--- src/rtl/button_events.sv ---
// button_events: conditions raw front-panel buttons into clean single-cycle
// events for the clock core. Each button gets its own 2-flop synchroniser,
// debouncer, press/release edge detector, long-press timer and (optionally)
// an auto-repeat generator.
// Optional feature macro: BTN_REPEAT_EN. When defined, a held button produces
// periodic btn_repeat pulses. When undefined, the REPEAT state and its counters
// are not built and btn_repeat is tied low. btn_long is unaffected either way.
module button_events #(
    parameter int N_BTN         = 4,
    parameter int DEBOUNCE_CYC  = 240000,
    parameter int REPEAT_DELAY  = 6000000,
    parameter int REPEAT_PERIOD = 2097152,
    parameter int LONG_CYC      = 24000000
) (
    input  logic             CLK,
    input  logic             reset,
    input  logic [N_BTN-1:0] btn_raw,
    output logic [N_BTN-1:0] btn_level,
    output logic [N_BTN-1:0] btn_press,
    output logic [N_BTN-1:0] btn_release,
    output logic [N_BTN-1:0] btn_repeat,
    output logic [N_BTN-1:0] btn_long
);

    // One spare bit on every counter so the terminal value always fits.
    localparam int DB_W   = $clog2(DEBOUNCE_CYC) + 1;
    localparam int LONG_W = $clog2(LONG_CYC) + 1;
    localparam logic [DB_W-1:0]   DB_LAST   = DB_W'(DEBOUNCE_CYC - 1);
    localparam logic [LONG_W-1:0] LONG_LAST = LONG_W'(LONG_CYC - 1);

`ifdef BTN_REPEAT_EN
    localparam int DLY_W = $clog2(REPEAT_DELAY) + 1;
    localparam int RPT_W = $clog2(REPEAT_PERIOD) + 1;
    localparam logic [DLY_W-1:0] DLY_LAST = DLY_W'(REPEAT_DELAY - 1);
    localparam logic [RPT_W-1:0] RPT_LAST = RPT_W'(REPEAT_PERIOD - 1);

    typedef enum logic [1:0] {
        ST_IDLE,
        ST_HELD,
        ST_REPEAT
    } hold_state_t;
`else
    typedef enum logic {
        ST_IDLE,
        ST_HELD
    } hold_state_t;

    assign btn_repeat = '0;
`endif

    genvar gi;
    generate
        for (gi = 0; gi < N_BTN; gi++) begin : g_btn
            logic              sync1_reg;
            logic              sync2_reg;
            logic              level_reg;
            logic              press_reg;
            logic              release_reg;
            logic              long_reg;
            logic [DB_W-1:0]   db_cnt_reg;
            logic [LONG_W-1:0] long_cnt_reg;
            hold_state_t       state_reg;
            logic              accept;
            logic              rise_evt;
            logic              fall_evt;
`ifdef BTN_REPEAT_EN
            logic [DLY_W-1:0]  dly_cnt_reg;
            logic [RPT_W-1:0]  rpt_cnt_reg;
            logic              repeat_reg;
`endif

            // A level change is accepted on the cycle the mismatch count hits its limit.
            assign accept   = (sync2_reg != level_reg) && (db_cnt_reg == DB_LAST);
            assign rise_evt = accept && !level_reg;
            assign fall_evt = accept && level_reg;

            // Two-flop synchroniser for the asynchronous pin.
            always_ff @(posedge CLK or negedge reset) begin
                if (!reset) begin
                    sync1_reg <= 1'b0;
                    sync2_reg <= 1'b0;
                end else begin
                    sync1_reg <= btn_raw[gi];
                    sync2_reg <= sync1_reg;
                end
            end

            // Debounce: count consecutive mismatching samples, flip the level and emit edge pulses.
            always_ff @(posedge CLK or negedge reset) begin
                if (!reset) begin
                    db_cnt_reg  <= '0;
                    level_reg   <= 1'b0;
                    press_reg   <= 1'b0;
                    release_reg <= 1'b0;
                end else begin
                    press_reg   <= rise_evt;
                    release_reg <= fall_evt;
                    if ((sync2_reg == level_reg) || accept) begin
                        db_cnt_reg <= '0;
                    end else begin
                        db_cnt_reg <= db_cnt_reg + DB_W'(1);
                    end
                    if (accept) begin
                        level_reg <= ~level_reg;
                    end
                end
            end

            // Hold FSM: long-press timer always, auto-repeat pulses when built in; release wins.
            always_ff @(posedge CLK or negedge reset) begin
                if (!reset) begin
                    state_reg    <= ST_IDLE;
                    long_cnt_reg <= '0;
                    long_reg     <= 1'b0;
`ifdef BTN_REPEAT_EN
                    dly_cnt_reg  <= '0;
                    rpt_cnt_reg  <= '0;
                    repeat_reg   <= 1'b0;
`endif
                end else begin
`ifdef BTN_REPEAT_EN
                    repeat_reg <= 1'b0;
`endif
                    if (fall_evt) begin
                        state_reg    <= ST_IDLE;
                        long_cnt_reg <= '0;
                        long_reg     <= 1'b0;
                    end else begin
                        case (state_reg)
                            ST_IDLE: begin
                                if (rise_evt) begin
                                    state_reg    <= ST_HELD;
                                    long_cnt_reg <= '0;
                                    long_reg     <= 1'b0;
`ifdef BTN_REPEAT_EN
                                    dly_cnt_reg  <= '0;
`endif
                                end
                            end
                            ST_HELD: begin
`ifdef BTN_REPEAT_EN
                                if (dly_cnt_reg == DLY_LAST) begin
                                    state_reg   <= ST_REPEAT;
                                    repeat_reg  <= 1'b1;
                                    rpt_cnt_reg <= '0;
                                end else begin
                                    dly_cnt_reg <= dly_cnt_reg + DLY_W'(1);
                                end
`endif
                            end
`ifdef BTN_REPEAT_EN
                            ST_REPEAT: begin
                                if (rpt_cnt_reg == RPT_LAST) begin
                                    repeat_reg  <= 1'b1;
                                    rpt_cnt_reg <= '0;
                                end else begin
                                    rpt_cnt_reg <= rpt_cnt_reg + RPT_W'(1);
                                end
                            end
`endif
                            default: state_reg <= ST_IDLE;
                        endcase

                        // Long-press counter saturates at its terminal value for arbitrarily long holds.
                        if (state_reg != ST_IDLE) begin
                            if (long_cnt_reg == LONG_LAST) begin
                                long_reg <= 1'b1;
                            end else begin
                                long_cnt_reg <= long_cnt_reg + LONG_W'(1);
                            end
                        end
                    end
                end
            end

            assign btn_level[gi]   = level_reg;
            assign btn_press[gi]   = press_reg;
            assign btn_release[gi] = release_reg;
            assign btn_long[gi]    = long_reg;
`ifdef BTN_REPEAT_EN
            assign btn_repeat[gi]  = repeat_reg;
`endif
        end
    endgenerate

endmodule
--- config.mk ---
export PLATFORM = asap7
export DESIGN_NAME = button_events
export DESIGN_NICKNAME = d
export VERILOG_FILES = /design/src/rtl/button_events.sv
export SDC_FILE = /design/constraint.sdc
export NUM_CORES = 1
export LEC_CHECK = 0
export BUFFER_PORTS_ARGS = -buffer_cell BUFx2_ASAP7_75t_R
export CORE_MARGIN = 1
export CORE_UTILIZATION = 46
export CORNER = BC
export CTS_CLUSTER_SIZE = 20
export DETAILED_ROUTE_END_ITERATION = 8
export SYNTH_ARGS = -nofsm -noshare
export SYNTH_HDL_FRONTEND = slang
export SYNTH_SLANG_ARGS = --single-unit
--- constraint.sdc ---
# times in ps, capacitances in fF
create_clock -name CLK -period 330 [get_ports CLK]
set_clock_uncertainty 5 [all_clocks]
set_input_delay 33 -clock CLK [delete_from_list [all_inputs] [get_ports CLK]]
set_output_delay 33 -clock CLK [all_outputs]
set_load 0.5 [all_outputs]
--- asap7_excerpts/config.mk ---
# Excerpt of asap7/config.mk
# A value set with ?= is a default, which the design's own settings replace.
export DONT_USE_CELLS          = *x1p*_ASAP7* *xp*_ASAP7*
export DONT_USE_CELLS          += SDF* ICG*
export IO_PLACER_H             ?= M4
export IO_PLACER_V             ?= M5
export MIN_ROUTING_LAYER       ?= M2
export MIN_CLK_ROUTING_LAYER   ?= M4
export MAX_ROUTING_LAYER       ?= M7
--- asap7_excerpts/tech.lef ---
# Excerpt of asap7/lef/asap7_tech_1x_201209.lef
LAYER M2
  TYPE ROUTING ;
  DIRECTION HORIZONTAL ;
  WIDTH 0.018 ;
  PITCH 0.045 0.036 ;
END M2
LAYER M3
  TYPE ROUTING ;
  DIRECTION VERTICAL ;
  PITCH 0.036 ;
  WIDTH 0.018 ;
END M3
LAYER M4
  TYPE ROUTING ;
  DIRECTION HORIZONTAL ;
  PITCH 0.048 ;
  WIDTH 0.024 ;
END M4
LAYER M5
  TYPE ROUTING ;
  DIRECTION VERTICAL ;
  PITCH 0.048 ;
  WIDTH 0.024 ;
END M5
LAYER M6
  TYPE ROUTING ;
  DIRECTION HORIZONTAL ;
  PITCH 0.064 ;
  WIDTH 0.032 ;
END M6
LAYER M7
  TYPE ROUTING ;
  DIRECTION VERTICAL ;
  PITCH 0.064 ;
  WIDTH 0.032 ;
  TYPE ROUTING ;
  DIRECTION VERTICAL ;
END M7
# Excerpt of asap7/lef/asap7sc7p5t_28_R_1x_220121a.lef
SITE asap7sc7p5t
  CLASS CORE ;
  SIZE 0.054 BY 0.270 ;
END asap7sc7p5t
--- asap7_excerpts/setRC.tcl ---
# Excerpt of asap7/setRC.tcl
# Resistance in kohm and capacitance in fF, per um of wire. Final timing uses extracted values instead.
set_layer_rc -layer M2 -resistance 4.62311E-02 -capacitance 1.84542E-01
set_layer_rc -layer M3 -resistance 3.63251E-02 -capacitance 1.53955E-01
set_layer_rc -layer M4 -resistance 2.03083E-02 -capacitance 1.89434E-01
set_layer_rc -layer M5 -resistance 1.93005E-02 -capacitance 1.71593E-01
set_layer_rc -layer M6 -resistance 1.18619E-02 -capacitance 1.76146E-01
set_layer_rc -layer M7 -resistance 1.25311E-02 -capacitance 1.47030E-01
set_wire_rc -signal -resistance 3.23151E-02 -capacitance 1.73323E-01
set_wire_rc -clock -resistance 5.13971E-02 -capacitance 1.44549E-01
--- asap7_excerpts/cells.lib ---
/* Parts of the Liberty data used for synthesis and timing (excerpt, values as in the source).
   Cells: for some kinds of gate, the type with the most total area after synthesis of the first
   run. It also covers part of the worst setup path after layout of the first run. Delay tables are
   given for some arcs of that path, cut to the rows and columns near its slews and loads. Further
   tables are examples, with their first few index points only. Units and nominal conditions, the
   same in each file, are given once. Everything else is left out. */
/* asap7/lib/NLDM/asap7sc7p5t_OA_RVT_FF_nldm_211120.lib.gz */
library (asap7sc7p5t_OA_RVT_FF_nldm_211120) {
  delay_model : table_lookup;
  capacitive_load_unit (1,ff);
  leakage_power_unit : "1pW";
  time_unit : "1ps";
  voltage_unit : "1V";
  nom_temperature : 0;
  nom_voltage : 0.77;
  operating_conditions (PVT_0P77V_0C) {
    process : 1;
    temperature : 0;
    voltage : 0.77;
  }
  cell (OAI21x1_ASAP7_75t_R) {
    area : 0.11664;
    leakage_power () {
      value : 91.5746;
    }
    pin (Y) {
      direction : output;
      function : "(!A1 * !A2) + (!B)";
    }
    pin (A1) {
      direction : input;
      capacitance : 1.23921;
      rise_capacitance : 1.23921;
      fall_capacitance : 1.22492;
    }
    pin (A2) {
      direction : input;
      capacitance : 1.07892;
      rise_capacitance : 1.07761;
      fall_capacitance : 1.07892;
    }
    pin (B) {
      direction : input;
      capacitance : 1.37889;
      rise_capacitance : 1.37827;
      fall_capacitance : 1.37889;
    }
  }
}
/* asap7/lib/NLDM/asap7sc7p5t_SIMPLE_RVT_FF_nldm_211120.lib.gz */
library (asap7sc7p5t_SIMPLE_RVT_FF_nldm_250407) {
  lu_table_template (delay_template_7x7) {
    variable_1 : input_net_transition;
    variable_2 : total_output_net_capacitance;
  }
  power_lut_template (power_template_7x7) {
    variable_1 : input_transition_time;
    variable_2 : total_output_net_capacitance;
  }
  cell (AND2x2_ASAP7_75t_R) {
    area : 0.08748;
    pin (Y) {
      direction : output;
      function : "(A * B)";
      timing () {
        related_pin : "B";
        timing_sense : positive_unate;
        timing_type : combinational;
        cell_rise (delay_template_7x7) {
          index_1 ("5, 10");
          index_2 ("1.44, 2.88");
          values ( \
            "14.5526, 17.064", \
            "16.0074, 18.5079" \
          );
        }
      }
    }
    pin (A) {
      direction : input;
      capacitance : 0.565527;
      rise_capacitance : 0.565527;
      fall_capacitance : 0.554236;
    }
    pin (B) {
      direction : input;
      capacitance : 0.577011;
      rise_capacitance : 0.576139;
      fall_capacitance : 0.577011;
    }
  }
  cell (AND3x1_ASAP7_75t_R) {
    area : 0.08748;
    cell_leakage_power : 64.4823;
    leakage_power () {
      value : 64.4823;
    }
    pin (Y) {
      direction : output;
      function : "(A * B * C)";
      internal_power () {
        related_pin : "C";
        rise_power (power_template_7x7) {
          index_1 ("5, 10, 20");
          index_2 ("0.72, 1.44");
          values ( \
            "0.362125, 0.371959", \
            "0.351447, 0.361175", \
            "0.34154, 0.347904" \
          );
        }
      }
    }
    pin (A) {
      direction : input;
      capacitance : 0.653322;
      rise_capacitance : 0.652422;
      fall_capacitance : 0.653322;
    }
    pin (B) {
      direction : input;
      capacitance : 0.612447;
      rise_capacitance : 0.612447;
      fall_capacitance : 0.601276;
    }
    pin (C) {
      direction : input;
      capacitance : 0.645417;
      rise_capacitance : 0.645417;
      fall_capacitance : 0.633478;
    }
  }
  cell (NAND2x1_ASAP7_75t_R) {
    area : 0.08748;
    cell_leakage_power : 73.0228;
    leakage_power () {
      value : 73.0228;
    }
    pin (Y) {
      direction : output;
      function : "(!A) + (!B)";
    }
    pin (A) {
      direction : input;
      capacitance : 1.07898;
      rise_capacitance : 1.07898;
      fall_capacitance : 1.04531;
    }
    pin (B) {
      direction : input;
      capacitance : 1.08055;
      rise_capacitance : 1.07894;
      fall_capacitance : 1.08055;
    }
  }
  cell (OR3x1_ASAP7_75t_R) {
    area : 0.08748;
    cell_leakage_power : 72.8067;
    leakage_power () {
      value : 72.8067;
    }
    pin (Y) {
      direction : output;
      function : "(A) + (B) + (C)";
      timing () {
        related_pin : "C";
        timing_sense : positive_unate;
        timing_type : combinational;
        cell_fall (delay_template_7x7) {
          index_1 ("10, 20");
          index_2 ("11.52, 23.04, 46.08");
          values ( \
            "48.5186, 75.2448, 128.466", \
            "50.231, 76.9363, 130.167" \
          );
        }
      }
    }
    pin (A) {
      direction : input;
      capacitance : 0.653695;
      rise_capacitance : 0.653695;
      fall_capacitance : 0.652467;
    }
    pin (B) {
      direction : input;
      capacitance : 0.613187;
      rise_capacitance : 0.60146;
      fall_capacitance : 0.613187;
    }
    pin (C) {
      direction : input;
      capacitance : 0.646268;
      rise_capacitance : 0.633163;
      fall_capacitance : 0.646268;
    }
  }
  cell (OR4x2_ASAP7_75t_R) {
    area : 0.11664;
    pin (Y) {
      direction : output;
      function : "(A) + (B) + (C) + (D)";
      timing () {
        related_pin : "C";
        timing_sense : positive_unate;
        timing_type : combinational;
        cell_fall (delay_template_7x7) {
          index_1 ("20, 40");
          index_2 ("1.44, 2.88, 5.76");
          values ( \
            "33.772, 37.0467, 42.2917", \
            "37.1491, 40.4303, 45.6838" \
          );
        }
      }
    }
    pin (A) {
      direction : input;
      capacitance : 0.656953;
      rise_capacitance : 0.656953;
      fall_capacitance : 0.655805;
    }
    pin (B) {
      direction : input;
      capacitance : 0.61397;
      rise_capacitance : 0.602273;
      fall_capacitance : 0.61397;
    }
    pin (C) {
      direction : input;
      capacitance : 0.611683;
      rise_capacitance : 0.599487;
      fall_capacitance : 0.611683;
    }
    pin (D) {
      direction : input;
      capacitance : 0.629715;
      rise_capacitance : 0.616013;
      fall_capacitance : 0.629715;
    }
  }
  cell (OR5x2_ASAP7_75t_R) {
    area : 0.13122;
    pin (Y) {
      direction : output;
      function : "(A) + (B) + (C) + (D) + (E)";
      timing () {
        related_pin : "E";
        timing_sense : positive_unate;
        timing_type : combinational;
        cell_fall (delay_template_7x7) {
          index_1 ("20, 40");
          index_2 ("1.44, 2.88, 5.76");
          values ( \
            "41.0687, 44.6497, 50.3752", \
            "43.5211, 47.094, 52.8211" \
          );
        }
      }
    }
    pin (A) {
      direction : input;
      capacitance : 0.567263;
      rise_capacitance : 0.567263;
      fall_capacitance : 0.565762;
    }
    pin (B) {
      direction : input;
      capacitance : 0.522543;
      rise_capacitance : 0.511176;
      fall_capacitance : 0.522543;
    }
    pin (C) {
      direction : input;
      capacitance : 0.520554;
      rise_capacitance : 0.508496;
      fall_capacitance : 0.520554;
    }
    pin (D) {
      direction : input;
      capacitance : 0.52043;
      rise_capacitance : 0.507623;
      fall_capacitance : 0.52043;
    }
    pin (E) {
      direction : input;
      capacitance : 0.562403;
      rise_capacitance : 0.54886;
      fall_capacitance : 0.562403;
    }
  }
  cell (XOR2x2_ASAP7_75t_R) {
    area : 0.16038;
    pin (Y) {
      direction : output;
      function : "(A * !B) + (!A * B)";
      timing () {
        related_pin : "B";
        timing_sense : non_unate;
        timing_type : combinational;
        cell_rise (delay_template_7x7) {
          index_1 ("80, 160, 320");
          index_2 ("1.44, 2.88");
          values ( \
            "39.2371, 41.8523", \
            "48.7828, 51.403", \
            "63.5591, 66.2051" \
          );
        }
      }
    }
    pin (A) {
      direction : input;
      capacitance : 0.995826;
      rise_capacitance : 0.918719;
      fall_capacitance : 0.995826;
    }
    pin (B) {
      direction : input;
      capacitance : 1.08174;
      rise_capacitance : 1.08174;
      fall_capacitance : 1.0752;
    }
  }
}
/* asap7/lib/NLDM/asap7sc7p5t_SEQ_RVT_FF_nldm_220123.lib */
library (asap7sc7p5t_SEQ_RVT_FF_nldm_220123) {
  lu_table_template (delay_template_7x7) {
    variable_1 : input_net_transition;
    variable_2 : total_output_net_capacitance;
  }
  power_lut_template (passive_power_template_7x1) {
    variable_1 : input_transition_time;
  }
  cell (DFFASRHQNx1_ASAP7_75t_R) {
    area : 0.37908;
    leakage_power () {
      value : 190.671;
    }
    pin (QN) {
      direction : output;
      function : "IQN";
      timing () {
        related_pin : "CLK";
        timing_sense : non_unate;
        timing_type : rising_edge;
        cell_fall (delay_template_7x7) {
          index_1 ("5, 10, 20");
          index_2 ("2.88, 5.76");
          values ( \
            "46.7566, 56.3899", \
            "48.2945, 57.9249", \
            "51.0991, 60.73" \
          );
        }
      }
    }
    pin (CLK) {
      direction : input;
      capacitance : 0.503152;
      rise_capacitance : 0.503152;
      fall_capacitance : 0.502958;
      internal_power () {
        when : "(!D * !RESETN * !SETN * !QN)";
        rise_power (passive_power_template_7x1) {
          index_1 ("5, 10");
          values ( \
            "0.3345, 0.32966" \
          );
        }
      }
    }
    pin (D) {
      direction : input;
      capacitance : 0.623429;
      rise_capacitance : 0.623429;
      fall_capacitance : 0.620511;
    }
    pin (RESETN) {
      direction : input;
      capacitance : 0.802909;
      rise_capacitance : 0.802909;
      fall_capacitance : 0.800303;
    }
    pin (SETN) {
      direction : input;
      capacitance : 1.16446;
      rise_capacitance : 1.16211;
      fall_capacitance : 1.16446;
    }
    ff (IQN,IQNN) {
      clear : "!SETN";
      clocked_on : "CLK";
      next_state : "!D";
      preset : "!RESETN";
    }
  }
}
Word-level counts from Yosys, hierarchy flattened
Cells that the tools add are included.
{"block": "word_totals", "ff_bits": 208, "inputBits": 6, "word_cells": 140}
{"block": "classes", "addsub": 8, "eq_ne": 16, "mux": 56, "n_bitwise": 4, "reduce_logical": 20}
{"op": "2-to-1 mux 26 bit", "count": 20}
{"op": "adder 26 x 1 -> 26 bit (second input constant)", "count": 4}
{"op": "== test 26 x 25 -> 1 bit (second input constant)", "count": 4}
{"op": "adder 19 x 1 -> 19 bit (second input constant)", "count": 4}
{"op": "== test 19 x 18 -> 1 bit (second input constant)", "count": 4}
{"op": "2-to-1 mux 19 bit", "count": 4}
{"op": "2-to-1 mux 1 bit", "count": 32}
{"op": "logical AND 1 bit", "count": 12}
{"op": "== test 1 bit", "count": 4}
{"op": "zero test 1 bit", "count": 4}
{"op": "logical OR 1 bit", "count": 4}
{"op": "!= test 1 bit", "count": 4}
{"op": "NOT 1 bit", "count": 4}

Logic depth before layout (Yosys ltp)
Gate-level depths: netlist of the first run.
{"block": "logic_depth", "ltp_word": 8, "mapped_depth": 7}

Worst setup path before layout of the first run
OpenSTA, ideal clock, no wires.
{"block": "synth_path", "path_kind": "flip-flop to flip-flop", "startpoint": "register g_btn[3].db_cnt_reg[0]", "endpoint": "register g_btn[3].db_cnt_reg[18]", "arrival_ps": 226.8, "setup_slack_ps": 83.6, "stages_incl_launch_ff": 8, "n_path_buf": 2, "period_less_slack_ps": 246.4, "path_cell_list": "DFFASRHQNx1 OR5x1 BUFx3 OR4x1 BUFx3 OR5x1 XOR2x2 AND2x2"}
{"block": "synth_between", "elab_chain_len": 4, "elab_cells_between_ends": 5, "cone_classes": "1 x add/sub; 1 x eq/ne; 1 x mux; 2 x reduce/logical"}
{"item": "start, declared", "line": "60", "rtl": "logic [DB_W-1:0] db_cnt_reg;"}
{"item": "start signal, assigned", "line": "101", "rtl": "db_cnt_reg <= db_cnt_reg + DB_W'(1);"}
{"item": "branches (longest 3 deep; another with adder 19 x 1 -> 19 bit)"}
{"item": "2-to-1 mux 19 bit *", "line": "98", "rtl": "if ((sync2_reg == level_reg) || accept) begin"}
Mark *: on every way between the ends.
A chain may end at the register's enable or synchronous reset.

Worst setup path in the final report of the first run
{"block": "layout_path", "startpoint": "register g_btn[0].long_cnt_reg[0]", "endpoint": "register g_btn[0].long_cnt_reg[12]"}
{"block": "layout_between", "elab_chain_len": 4, "elab_cells_between_ends": 5, "cone_classes": "1 x add/sub; 1 x eq/ne; 3 x mux"}
{"item": "start, declared", "line": "61", "rtl": "logic [LONG_W-1:0] long_cnt_reg;"}
{"item": "start signal, assigned", "line": "169", "rtl": "long_cnt_reg <= long_cnt_reg + LONG_W'(1);"}
{"item": "adder 26 x 1 -> 26 bit / == test 26 x 25 -> 1 bit (equally long branches)", "line": "169, 166"}
{"item": "2-to-1 mux 26 bit *", "line": "166", "rtl": "if (long_cnt_reg == LONG_LAST) begin"}
{"item": "2-to-1 mux 26 bit *", "line": "165", "rtl": "if (state_reg != ST_IDLE) begin"}
{"item": "2-to-1 mux 26 bit *", "line": "124", "rtl": "if (fall_evt) begin"}
Every way passes the cells marked *; elsewhere a longest branch is shown, timed or not.

The excerpt's cells in the synthesized netlist of the first run
{"cell_type": "DFFASRHQNx1", "count": 204, "area_um2": 77.332}
{"cell_type": "AND3x1", "count": 105, "area_um2": 9.185}
{"cell_type": "OAI21x1", "count": 76, "area_um2": 8.865}
{"cell_type": "OR3x1", "count": 85, "area_um2": 7.436}
{"cell_type": "NAND2x1", "count": 70, "area_um2": 6.124}
{"cell_type": "XOR2x2", "count": 27, "area_um2": 4.330}
{"cell_type": "AND2x2", "count": 32, "area_um2": 2.799}
{"cell_type": "OR4x2", "count": 5, "area_um2": 0.583}
{"cell_type": "OR5x2", "count": 1, "area_um2": 0.131}
{"cell_type": "types not in the excerpt (32)", "count": 361, "area_um2": 34.248}
{"cell_type": "total", "count": 966, "area_um2": 151.034}

Worst setup path after layout of the first run, arc by arc
With extracted wires. A load is pins plus wire; the timer also models wire resistance, so a delay can differ from the table's value at that load.
{"block": "layout_launch", "path_kind": "flip-flop to flip-flop", "launch_clk_at_ps": 69.7}
{"cell_type": "DFFASRHQNx1", "arc": "CLK to QN", "edges": "rise to fall", "input_wire_delay_ps": 0.0, "in_slew_ps": 10.9, "fanout": 5, "output_load_fF": 4.15, "arc_delay_ps": 52.7}
{"cell_type": "OR5x2", "arc": "E to Y", "edges": "fall to fall", "input_wire_delay_ps": 0.3, "in_slew_ps": 34.4, "fanout": 7, "output_load_fF": 4.98, "arc_delay_ps": 50.3}
{"cell_type": "OR4x2", "arc": "C to Y", "edges": "fall to fall", "input_wire_delay_ps": 0.8, "in_slew_ps": 24.9, "fanout": 5, "output_load_fF": 3.93, "arc_delay_ps": 39.6}
{"cell_type": "OR3x1", "arc": "C to Y", "edges": "fall to fall", "input_wire_delay_ps": 0.4, "in_slew_ps": 19.4, "fanout": 18, "output_load_fF": 18.20, "arc_delay_ps": 62.2}
{"cell_type": "XOR2x2", "arc": "B to Y", "edges": "fall to rise", "input_wire_delay_ps": 2.3, "in_slew_ps": 101.8, "fanout": 1, "output_load_fF": 0.73, "arc_delay_ps": 40.5}
{"cell_type": "AND2x2", "arc": "B to Y", "edges": "rise to rise", "input_wire_delay_ps": 0.0, "in_slew_ps": 8.7, "fanout": 1, "output_load_fF": 0.66, "arc_delay_ps": 14.3}
{"block": "layout_capture", "arrival_ps": 333.1, "t_required_ps": 380.8, "setup_slack_ps": 47.6}

==> results of run 1 <==
## per-stage QoR
stage	setup WS (ps)	hold slack, ps	cell area [sq um]	utilization [%]
final	47.63	7.704	169.5	52.57
after global routing	41.22	7.183	169.5	52.57
after CTS	46.94	2.361	169.5	52.57
after detailed placement	50.10	26.22	161.6	50.12
after global placement	50.56	26.11	161.6	50.12
after floorplan	83.61	11.10	160.0	-
## metal layers
layer | track usage (%) | routed length (um)
M7 | 0 | 0
M4 | 1.352 | 139
M2 | 18.01 | 1026
M6 | 0 | 0
M3 | 14.36 | 1169
M5 | 1.520 | 64
## cells in the final DEF, fill, tap and decap left out, drive strengths merged
cell type	count
OAI21	76
OA31	1
BUF	98
AOI21	13
AO31	1
AND2	33
OR2	31
AND4	9
INV	53
NOR2	26
AO21	11
AOI22	1
OR3	90
OA211	37
XNOR2	14
AOI211	1
XOR2	27
OR5	26
TIEHI	204
NAND3	2
DFFASRHQN	204
AND5	4
AND3	107
TIELO	4
NAND2	70
OR4	57
OA21	4
NOR3	3
## path summary, 6_finish.rpt
path                                                  end  depth (start not counted)  slack, ps
min in group CLK                       g_btn[2].sync1_reg                          6         15
worst min register to register         g_btn[1].sync2_reg                          1         26
worst max-delay path            g_btn[0].long_cnt_reg[12]                          5         48
max in group asynchronous         g_btn[2].db_cnt_reg[14]                          3        239
worst min-delay path               g_btn[3].db_cnt_reg[0]                          2          8
worst max register to register  g_btn[0].long_cnt_reg[12]                          5         48
## area by class of cell
class                      count  share of cell area [%]
tap                          132                   2.271
timing repair buffer          56                   2.615
tie                          208                   5.368
multi-input combinational    644                   38.99
inverter                      53                   1.368
clock buffer                  42                   3.759
sequential                   204                   45.63
## kinds of logic after synthesis
group | Yosys count | share of synthesized area, %
compound gates | 145 | 11.15
simple gates | 458 | 28.24
other cells | 2 | 0.05792
xor+xnor | 41 | 4.363
buf+inv | 116 | 4.991
flops | 204 | 51.20
## power by group
part / total [mW] / internal [mW] / switching (mW)
clock: 0.806 / 0.481 / 0.325
sequential: 0.533 / 0.526 / 0.00706
combinational: 0.0711 / 0.0194 / 0.0516
## worst max-delay path, delay by kind of cell (launching register included)
kind | cells | cell delay [ps]
AND/OR/NAND/NOR | 4 | 166
XOR/XNOR | 1 | 41
flip-flops | 1 | 53
## repair_timing
action,4_1_cts,5_1_grt
endpoints found under the hold margin,70,0
gates resized for setup,0,0
hold buffers,21,0
endpoints found under the setup margin,0,0
==> qor.yml, run 1 <==
status: "completed"
drive_gt1_share_pct: 21.46
final_cells: 1339
total_power_mw: 1.410
core_area_sq_um: 322.4
synth.top_cell.area_share_pct: 51.20
critPathMaxFanout: 18
clock_latency_ps: 71
reg2reg_from: "g_btn[0].long_cnt_reg[0]"
rows: 66
finalMaxSlewViolations: 0
postCtsSetupBuffers: 0
die-area_sq_um: 404.8
ys_async_sr_fraction_pct: 100.0
p_per_area_mw_per_mm2: 8318
diodes: 0
post-route-period-util_pct: 85.57
multiInputGateArea_sq_um: 66.08
criticalPathCategory: "reg -> reg"
first_iter_violations: 286
crit_chain: "OR5x2, OR4x2, OR3x1, XOR2x2, AND2x2"
clkTransAtPathRegs_ps: 12
cts.path.max_buffers: 3
root_buffer: "BUFx4"
startpoint: "g_btn[0].long_cnt_reg[0]"
max_freq_ghz: 3.541
start_kind: "register"
setup_tns_ps: 0
grtUsageTotal_pct: 7.195
synth.distinct_cells: 41
routed_wl_mm: 2.399
grt_overflow: 0
largest_register_ffs: 104
tightest_slew_ps: 234.6
period_needed_ps: 282.4
slowest_delay_ps: 62
dr.pass1.iters: 4
grt_pass1_vias: 8823
die_w_um: 20.12
cts_tree: "done"
ys_seq_area_share_pct: 51.20
avgSynthCellArea_sq_um: 0.1563
ant_nets: 0
ios: 26
ys.flop_type: "DFFASRHQNx1"
nets: 1198
required_ps: 381
fill_cells: 1735
synth_area_sq_um: 151.0
grt_pass1_wl_mm: 4.059
yosysMostFrequentCell: "DFFASRHQNx1"
vias: 9612
numCtsBuffers: 25
ys_seq_elements: 204
worstPathArrival_ps: 333
synth_area_leader_cell: "DFFASRHQNx1"
gp_congestion: 0.5501
synthCells: 966
initial_core_util_pct: 46.85
dp_hpwl_mm: 1.579
min_path_type: "in -> async"
htree_levels: 1
dp_cells: 1276
finalSetupViolCount: 0
regArea_sq_um: 77.33
crit_path_end_kind: "register"
clock-sinks: 204
synth_commonest_cells: "DFFASRHQNx1, AND3x1, OR3x1, OAI21x1, NAND2x1"
cap_violations: 0
p_leak_nw: 76.25
dieHeight_um: 20.12
hold_viol_final: 0
synth.area.top_cells: "DFFASRHQNx1, AND3x1, OAI21x1, OR3x1, NAND2x1"
viasPerCell: 7.178
grt_max_degree: 75
areaGrowthSynthToFinish_pct: 12.21
peakVddDrop_mv: 2.505
port_buffers: 21
drt-wirelength-per-cell_um: 1.792
slew_headroom_pct: 26.69
grt_setup_unrepaired: "false"
drc: 0
yosysWarnings: 1
slowest_stage: "OR3x1"
(Power assumes the default switching activity.)
==> run 2: changes to the inputs <==
==> constraint.sdc (replaced) <==
# times in ps, capacitances in fF
create_clock -name CLK -period 330 [get_ports CLK]
set_clock_uncertainty 5 [all_clocks]
set_input_delay 16.5 -clock CLK [delete_from_list [all_inputs] [get_ports CLK]]
set_output_delay 16.5 -clock CLK [all_outputs]
set_load 0.5 [all_outputs]
==> run 2 against run 1 <==
Against the previous run:
- global-route usage increased by 0.084 points
- register-to-register slack improved by 12 ps
- non-clock buffer count increased by 7
- setup slack improved by 12 ps
- sequential power about the same
- routed wire length increased by 2.0%
- largest cell class unchanged
- largest power group unchanged
==> qor.yml, run 2 (synthesis results as in run 1) <==
drive_gt1_share_pct: 21.98  # +0.52 points
max_freq_ghz: 3.696  # +4.4%
clkTransAtPathRegs_ps: 12  # about the same
routed_wl_mm: 2.448  # +2.0%
cts_tree: "done"
total_power_mw: 1.510  # +7.1%
crit_chain: "OR5x1, OR3x1, OR4x1, BUFx3, OA211x2"
drc: 0  # unchanged
slowest_stage: "OR5x1"
grt_pass1_vias: 8738  # -0.96%
postCtsSetupBuffers: 0  # unchanged
start_kind: "register"
grt_setup_unrepaired: "false"
slowest_delay_ps: 54  # -9 ps
reg2reg_slack_ps: 59  # +12 ps
die_w_um: 20.12  # unchanged
root_buffer: "BUFx4"
gp_congestion: 0.5354  # -2.7%
htree_levels: 1  # unchanged
reg2reg_from: "g_btn[0].db_cnt_reg[0]"
required_ps: 391  # +10 ps
grtUsageTotal_pct: 7.279  # +0.084 points
critPathMaxFanout: 25  # +7
diodes: 0  # unchanged
dp_hpwl_mm: 1.612  # +2.1%
min_path_type: "in -> async"
reg2reg_depth: 5  # unchanged
core_area_sq_um: 322.4  # unchanged
worst_slack_ps: 59.45  # +11.81 ps
ant_nets: 0  # unchanged
dieHeight_um: 20.12  # unchanged
tightest_slew_ps: 117.7  # -116.9 ps
startpoint: "g_btn[0].db_cnt_reg[0]"
grt_max_degree: 60  # -20%
finalSetupViolCount: 0  # unchanged
clock-sinks: 204  # unchanged
clock_latency_ps: 72  # about the same
ios: 26  # unchanged
grt_overflow: 0  # unchanged
vias: 9647  # +0.36%
initial_core_util_pct: 46.85  # unchanged
setup_tns_ps: 0  # unchanged
hold_viol_final: 0  # unchanged
first_iter_violations: 259  # -9.4%
peakVddDrop_mv: 2.427  # -3.1%
drt-wirelength-per-cell_um: 1.817  # +1.4%
status: "completed"
worstPathArrival_ps: 331  # -2 ps
cts.path.max_buffers: 3  # unchanged
slew_headroom_pct: 63.22  # +37 points
grt_pass1_wl_mm: 4.090  # +0.76%
areaGrowthSynthToFinish_pct: 13.15
place_ws_ps: 63.72  # +13.62 ps
finalMaxSlewViolations: 0  # unchanged
p_per_area_mw_per_mm2: 8837  # +6.2%
die-area_sq_um: 404.8  # unchanged
port_buffers: 21  # unchanged
largest_register_ffs: 104  # unchanged
crit_path_end_kind: "register"
cap_violations: 0  # unchanged
viasPerCell: 7.162  # -0.23%
r2r-end: "g_btn[0].long_cnt_reg[19]"
numCtsBuffers: 25  # unchanged
cp-endpoint: "g_btn[0].long_cnt_reg[19]"
p_leak_nw: 77.62  # +1.8%
dr.pass1.iters: 4  # unchanged
nets: 1205  # +0.58%
period_needed_ps: 270.6  # -11.81 ps
post-route-period-util_pct: 81.99  # -3.6 points
rows: 66  # unchanged
criticalPathCategory: "reg -> reg"
layout_common_cells: "DFFASRHQNx1, TIEHIx1, AND3x1"
[run 2: cell count changes in the layout (fill, tap and decap cells not counted)]
cell	previous run	this run
BUFx3	12	11
BUFx2	49	52
BUFx8	30	32
BUFx12	1	5
[run 2: final cells by class]
type	instances	area, sq um
clock buffer	43	7.290
fill	1746	151.5
inverter	53	2.318
multi-input combinational	644	66.08
sequential	204	77.33
tap	132	3.849
tie	208	9.098
timing repair buffer	63	4.928
[run 2: metal layers]
metal	up-vias	track usage (%)	wire length, um	part of all wire, %
M7	-	0	0	0
M6	0	0	0	0
M5	0	1.430	63	2.6
M4	52	1.582	149	6.1
M3	325	14.48	1210	49
M2	5609	18.18	1025	42
M1	3661	-	-	-
[run 2: worst min path at each step]
stage | cells past startpoint | to | start | slack, ps
2_1_floorplan | 0 | g_btn[0].db_cnt_reg[0] | reset | -5
3_3_place_gp | 1 | g_btn[0].sync1_reg | btn_raw[0] | 13
3_5_place_dp | 1 | g_btn[3].sync1_reg | btn_raw[3] | 13
4_1_cts | 5 | g_btn[1].long_cnt_reg[2] | reset | 3
5_1_grt | 5 | g_btn[1].sync2_reg | reset | 3
6_report | 5 | g_btn[1].long_cnt_reg[2] | reset | 3
[run 2: what timing repair did]
action                                 CTS  global route
endpoints found under the hold margin  202             0
resized for setup                        0             0
hold buffers                            29             0
[run 2: report_power, final]
group          internal [mW]  switching, mW
Sequential             0.526        0.00717
Combinational         0.0202         0.0521
Clock                  0.570          0.336
Total                   1.12          0.395
[run 2: stage by stage]
stage / utilization (%) / area, sq um / cells / hold slack, ps
floorplan: - / 160.0 / 1172 / -5.404
global placement: 50.10 / 161.5 / 1275 / 12.55
detailed placement: 50.10 / 161.5 / 1275 / 12.61
CTS: 53.01 / 170.9 / 1347 / 3.286
global route: 53.01 / 170.9 / 1347 / 2.883
finish: 53.01 / 170.9 / 1347 / 3.320
[run 2: critical path: cells and delay by family, from the launching register on]
kind                   cells  cell delay [ps]
AO/OA/AOI/OAI              1               37
AND/OR/NAND/NOR            3              128
buffers and inverters      1               36
flip-flops                 1               53
==> run 3: changes to the inputs <==
--- a/config.mk
+++ b/config.mk
@@ -11,6 +11,7 @@
 export CORNER = BC
 export CTS_CLUSTER_SIZE = 20
 export DETAILED_ROUTE_END_ITERATION = 8
+export PLACE_DENSITY = 0.66
 export SYNTH_ARGS = -nofsm -noshare
 export SYNTH_HDL_FRONTEND = slang
 export SYNTH_SLANG_ARGS = --single-unit
==> constraint.sdc (replaced) <==
# times in ps, capacitances in fF
create_clock -name CLK -period 245 [get_ports CLK]
set_clock_uncertainty 5 [all_clocks]
set_input_delay 12.25 -clock CLK [delete_from_list [all_inputs] [get_ports CLK]]
set_output_delay 12.25 -clock CLK [all_outputs]
set_load 0.5 [all_outputs]
==> run 3 against run 2 <==
Against the previous run:
- count of clock-buffer cells in the layout grew 1
- clock power grew 34%
- sequential share of layout area fell by 1.2 points
- first-iteration DRC count down 8.9%
- largest power group unchanged
==> qor.yml, run 3 (synthesis results as in run 1) <==
min_path_type: "in -> async"
final_cells: 1400  # +3.9%
fin_util_pct: 54.45  # +1.4 points
dp_cells: 1326  # +4.0%
gp_congestion: 0.5454  # +1.9%
routed_wl_mm: 2.492  # +1.8%
clkTransAtPathRegs_ps: 12  # about the same
finalMaxSlewViolations: 0  # unchanged
worst_slack_ps: 9.292  # -50.16 ps
core_area_sq_um: 322.4  # unchanged
peakVddDrop_mv: 3.367  # +39%
drt-m2-wl_mm: 1.020  # -0.49%
cts_tree: "done"
place_area_sq_um: 166.1  # +2.8%
reg2reg_depth: 5  # unchanged
die_w_um: 20.12  # unchanged
startpoint: "g_btn[0].db_cnt_reg[3]"
post-route-period-util_pct: 96.21  # +14 points
slew_headroom_pct: 40.44  # -23 points
wl_m4_um: 165  # +11%
die-area_sq_um: 404.8  # unchanged
critPathMaxFanout: 30  # +20%
total_power_mw: 2.031  # +34%
numCtsBuffers: 25  # unchanged
r2r-end: "g_btn[0].long_cnt_reg[20]"
max_freq_ghz: 4.243  # +15%
p_leak_nw: 85.05  # +9.6%
grt_max_degree: 51  # -15%
status: "completed"
m3_length_mm: 1.240  # +2.5%
fin_area_sq_um: 175.5  # +2.7%
p_per_area_mw_per_mm2: 11570  # +31%
grt_setup_unrepaired: "false"
diodes: 0  # unchanged
hold_buffers: 30  # +3.4%
clock_latency_ps: 72  # about the same
drive_gt1_share_pct: 25.24  # +3.3 points
regArea_sq_um: 77.33  # unchanged
tightest_slew_ps: 190.6  # +72.90 ps
period_needed_ps: 235.7  # -34.84 ps
initial_core_util_pct: 46.85  # unchanged
start_kind: "register"
place_ws_ps: 13.82  # -49.89 ps
layout_common_cells: "DFFASRHQNx1, TIEHIx1, AND3x1"
ios: 26  # unchanged
largest_register_ffs: 104  # unchanged
multiInputGateArea_sq_um: 66.08  # unchanged
cts.path.max_buffers: 3  # unchanged
viasPerCell: 7.162  # about the same
nets: 1257  # +4.3%
grt_pass1_wl_mm: 4.233  # +3.5%
drt-wirelength-per-cell_um: 1.780  # -2.1%
required_ps: 304  # -87 ps
finalSetupViolCount: 0  # unchanged
cap_violations: 0  # unchanged
dr.pass1.iters: 4  # unchanged
hold_viol_final: 0  # unchanged
reg2reg_from: "g_btn[0].db_cnt_reg[3]"
reg2reg_slack_ps: 9  # -50 ps
worstPathArrival_ps: 295  # -36 ps
fill_cells: 1698  # -2.7%
drc: 0  # unchanged
grt_overflow: 0  # unchanged
hold_ws_ps: 5.537  # +2.217 ps
criticalPathCategory: "reg -> reg"
clock-sinks: 204  # unchanged
crit_path_end_kind: "register"
cp-endpoint: "g_btn[0].long_cnt_reg[20]"
dp_hpwl_mm: 1.673  # +3.8%
first_iter_violations: 236  # -8.9%
rows: 66  # unchanged
top_layer_used: "M5"
root_buffer: "BUFx4"
areaGrowthSynthToFinish_pct: 16.21
dieHeight_um: 20.12  # unchanged
ant_nets: 0  # unchanged
vias: 10030  # +3.9%
setup_tns_ps: 0  # unchanged
grtUsageTotal_pct: 7.496  # +0.22 points
postCtsSetupBuffers: 0  # unchanged
grt_pass1_vias: 9195  # +5.2%
ctsResizeCount: 0  # unchanged
port_buffers: 21  # unchanged
htree_levels: 1  # unchanged
==> run 3: cell types whose count changed in the layout (fill, tap and decap cells not counted), sizes merged <==
| cell | previous run | this run |
|---|---|---|
| BUF | 106 | 159 |
==> run 3: report_power, final <==
group          switching [mW]  internal (mW)  leakage [nW]
Combinational          0.0765         0.0335          58.3
Clock                   0.448          0.759          6.31
Sequential            0.00577          0.708          20.5
==> run 3: worst max-delay path, cell delays in order (launching register included) <==
cell         delay, ps
DFFASRHQNx1         47
OR5x1               49
OR3x1               31
OR4x1               35
BUFx6f              26
OA211x2             33
==> run 3: worst min-delay path by stage <==
stage | end | depth (start not counted) | from | slack, ps
6_report | g_btn[0].long_cnt_reg[23] | 6 | reset | 6
4_1_cts | g_btn[2].sync1_reg | 7 | btn_raw[2] | 2
5_1_grt | g_btn[2].sync1_reg | 7 | btn_raw[2] | 1
2_1_floorplan | g_btn[0].db_cnt_reg[0] | 0 | reset | -10
3_5_place_dp | g_btn[2].sync1_reg | 1 | btn_raw[2] | 8
3_3_place_gp | g_btn[1].sync1_reg | 1 | btn_raw[1] | 8
==> run 3: final cells by class <==
| cell class | instances | share of cell area (%) |
|---|---|---|
| multi-input cells | 644 | 37.65 |
| clock buffers | 44 | 4.137 |
| well taps | 132 | 2.193 |
| flip-flops and latches | 204 | 44.06 |
| tie cells | 208 | 5.184 |
| inverters | 53 | 1.321 |
| repair buffers | 115 | 5.458 |
==> run 3: routing by layer <==
layer  track usage (%)  up-vias
M1                   -     3765
M2               18.65     5773
M3               15.23      434
M4               1.333       55
M5               1.440        0
M6                   0        0
M7                   0        -
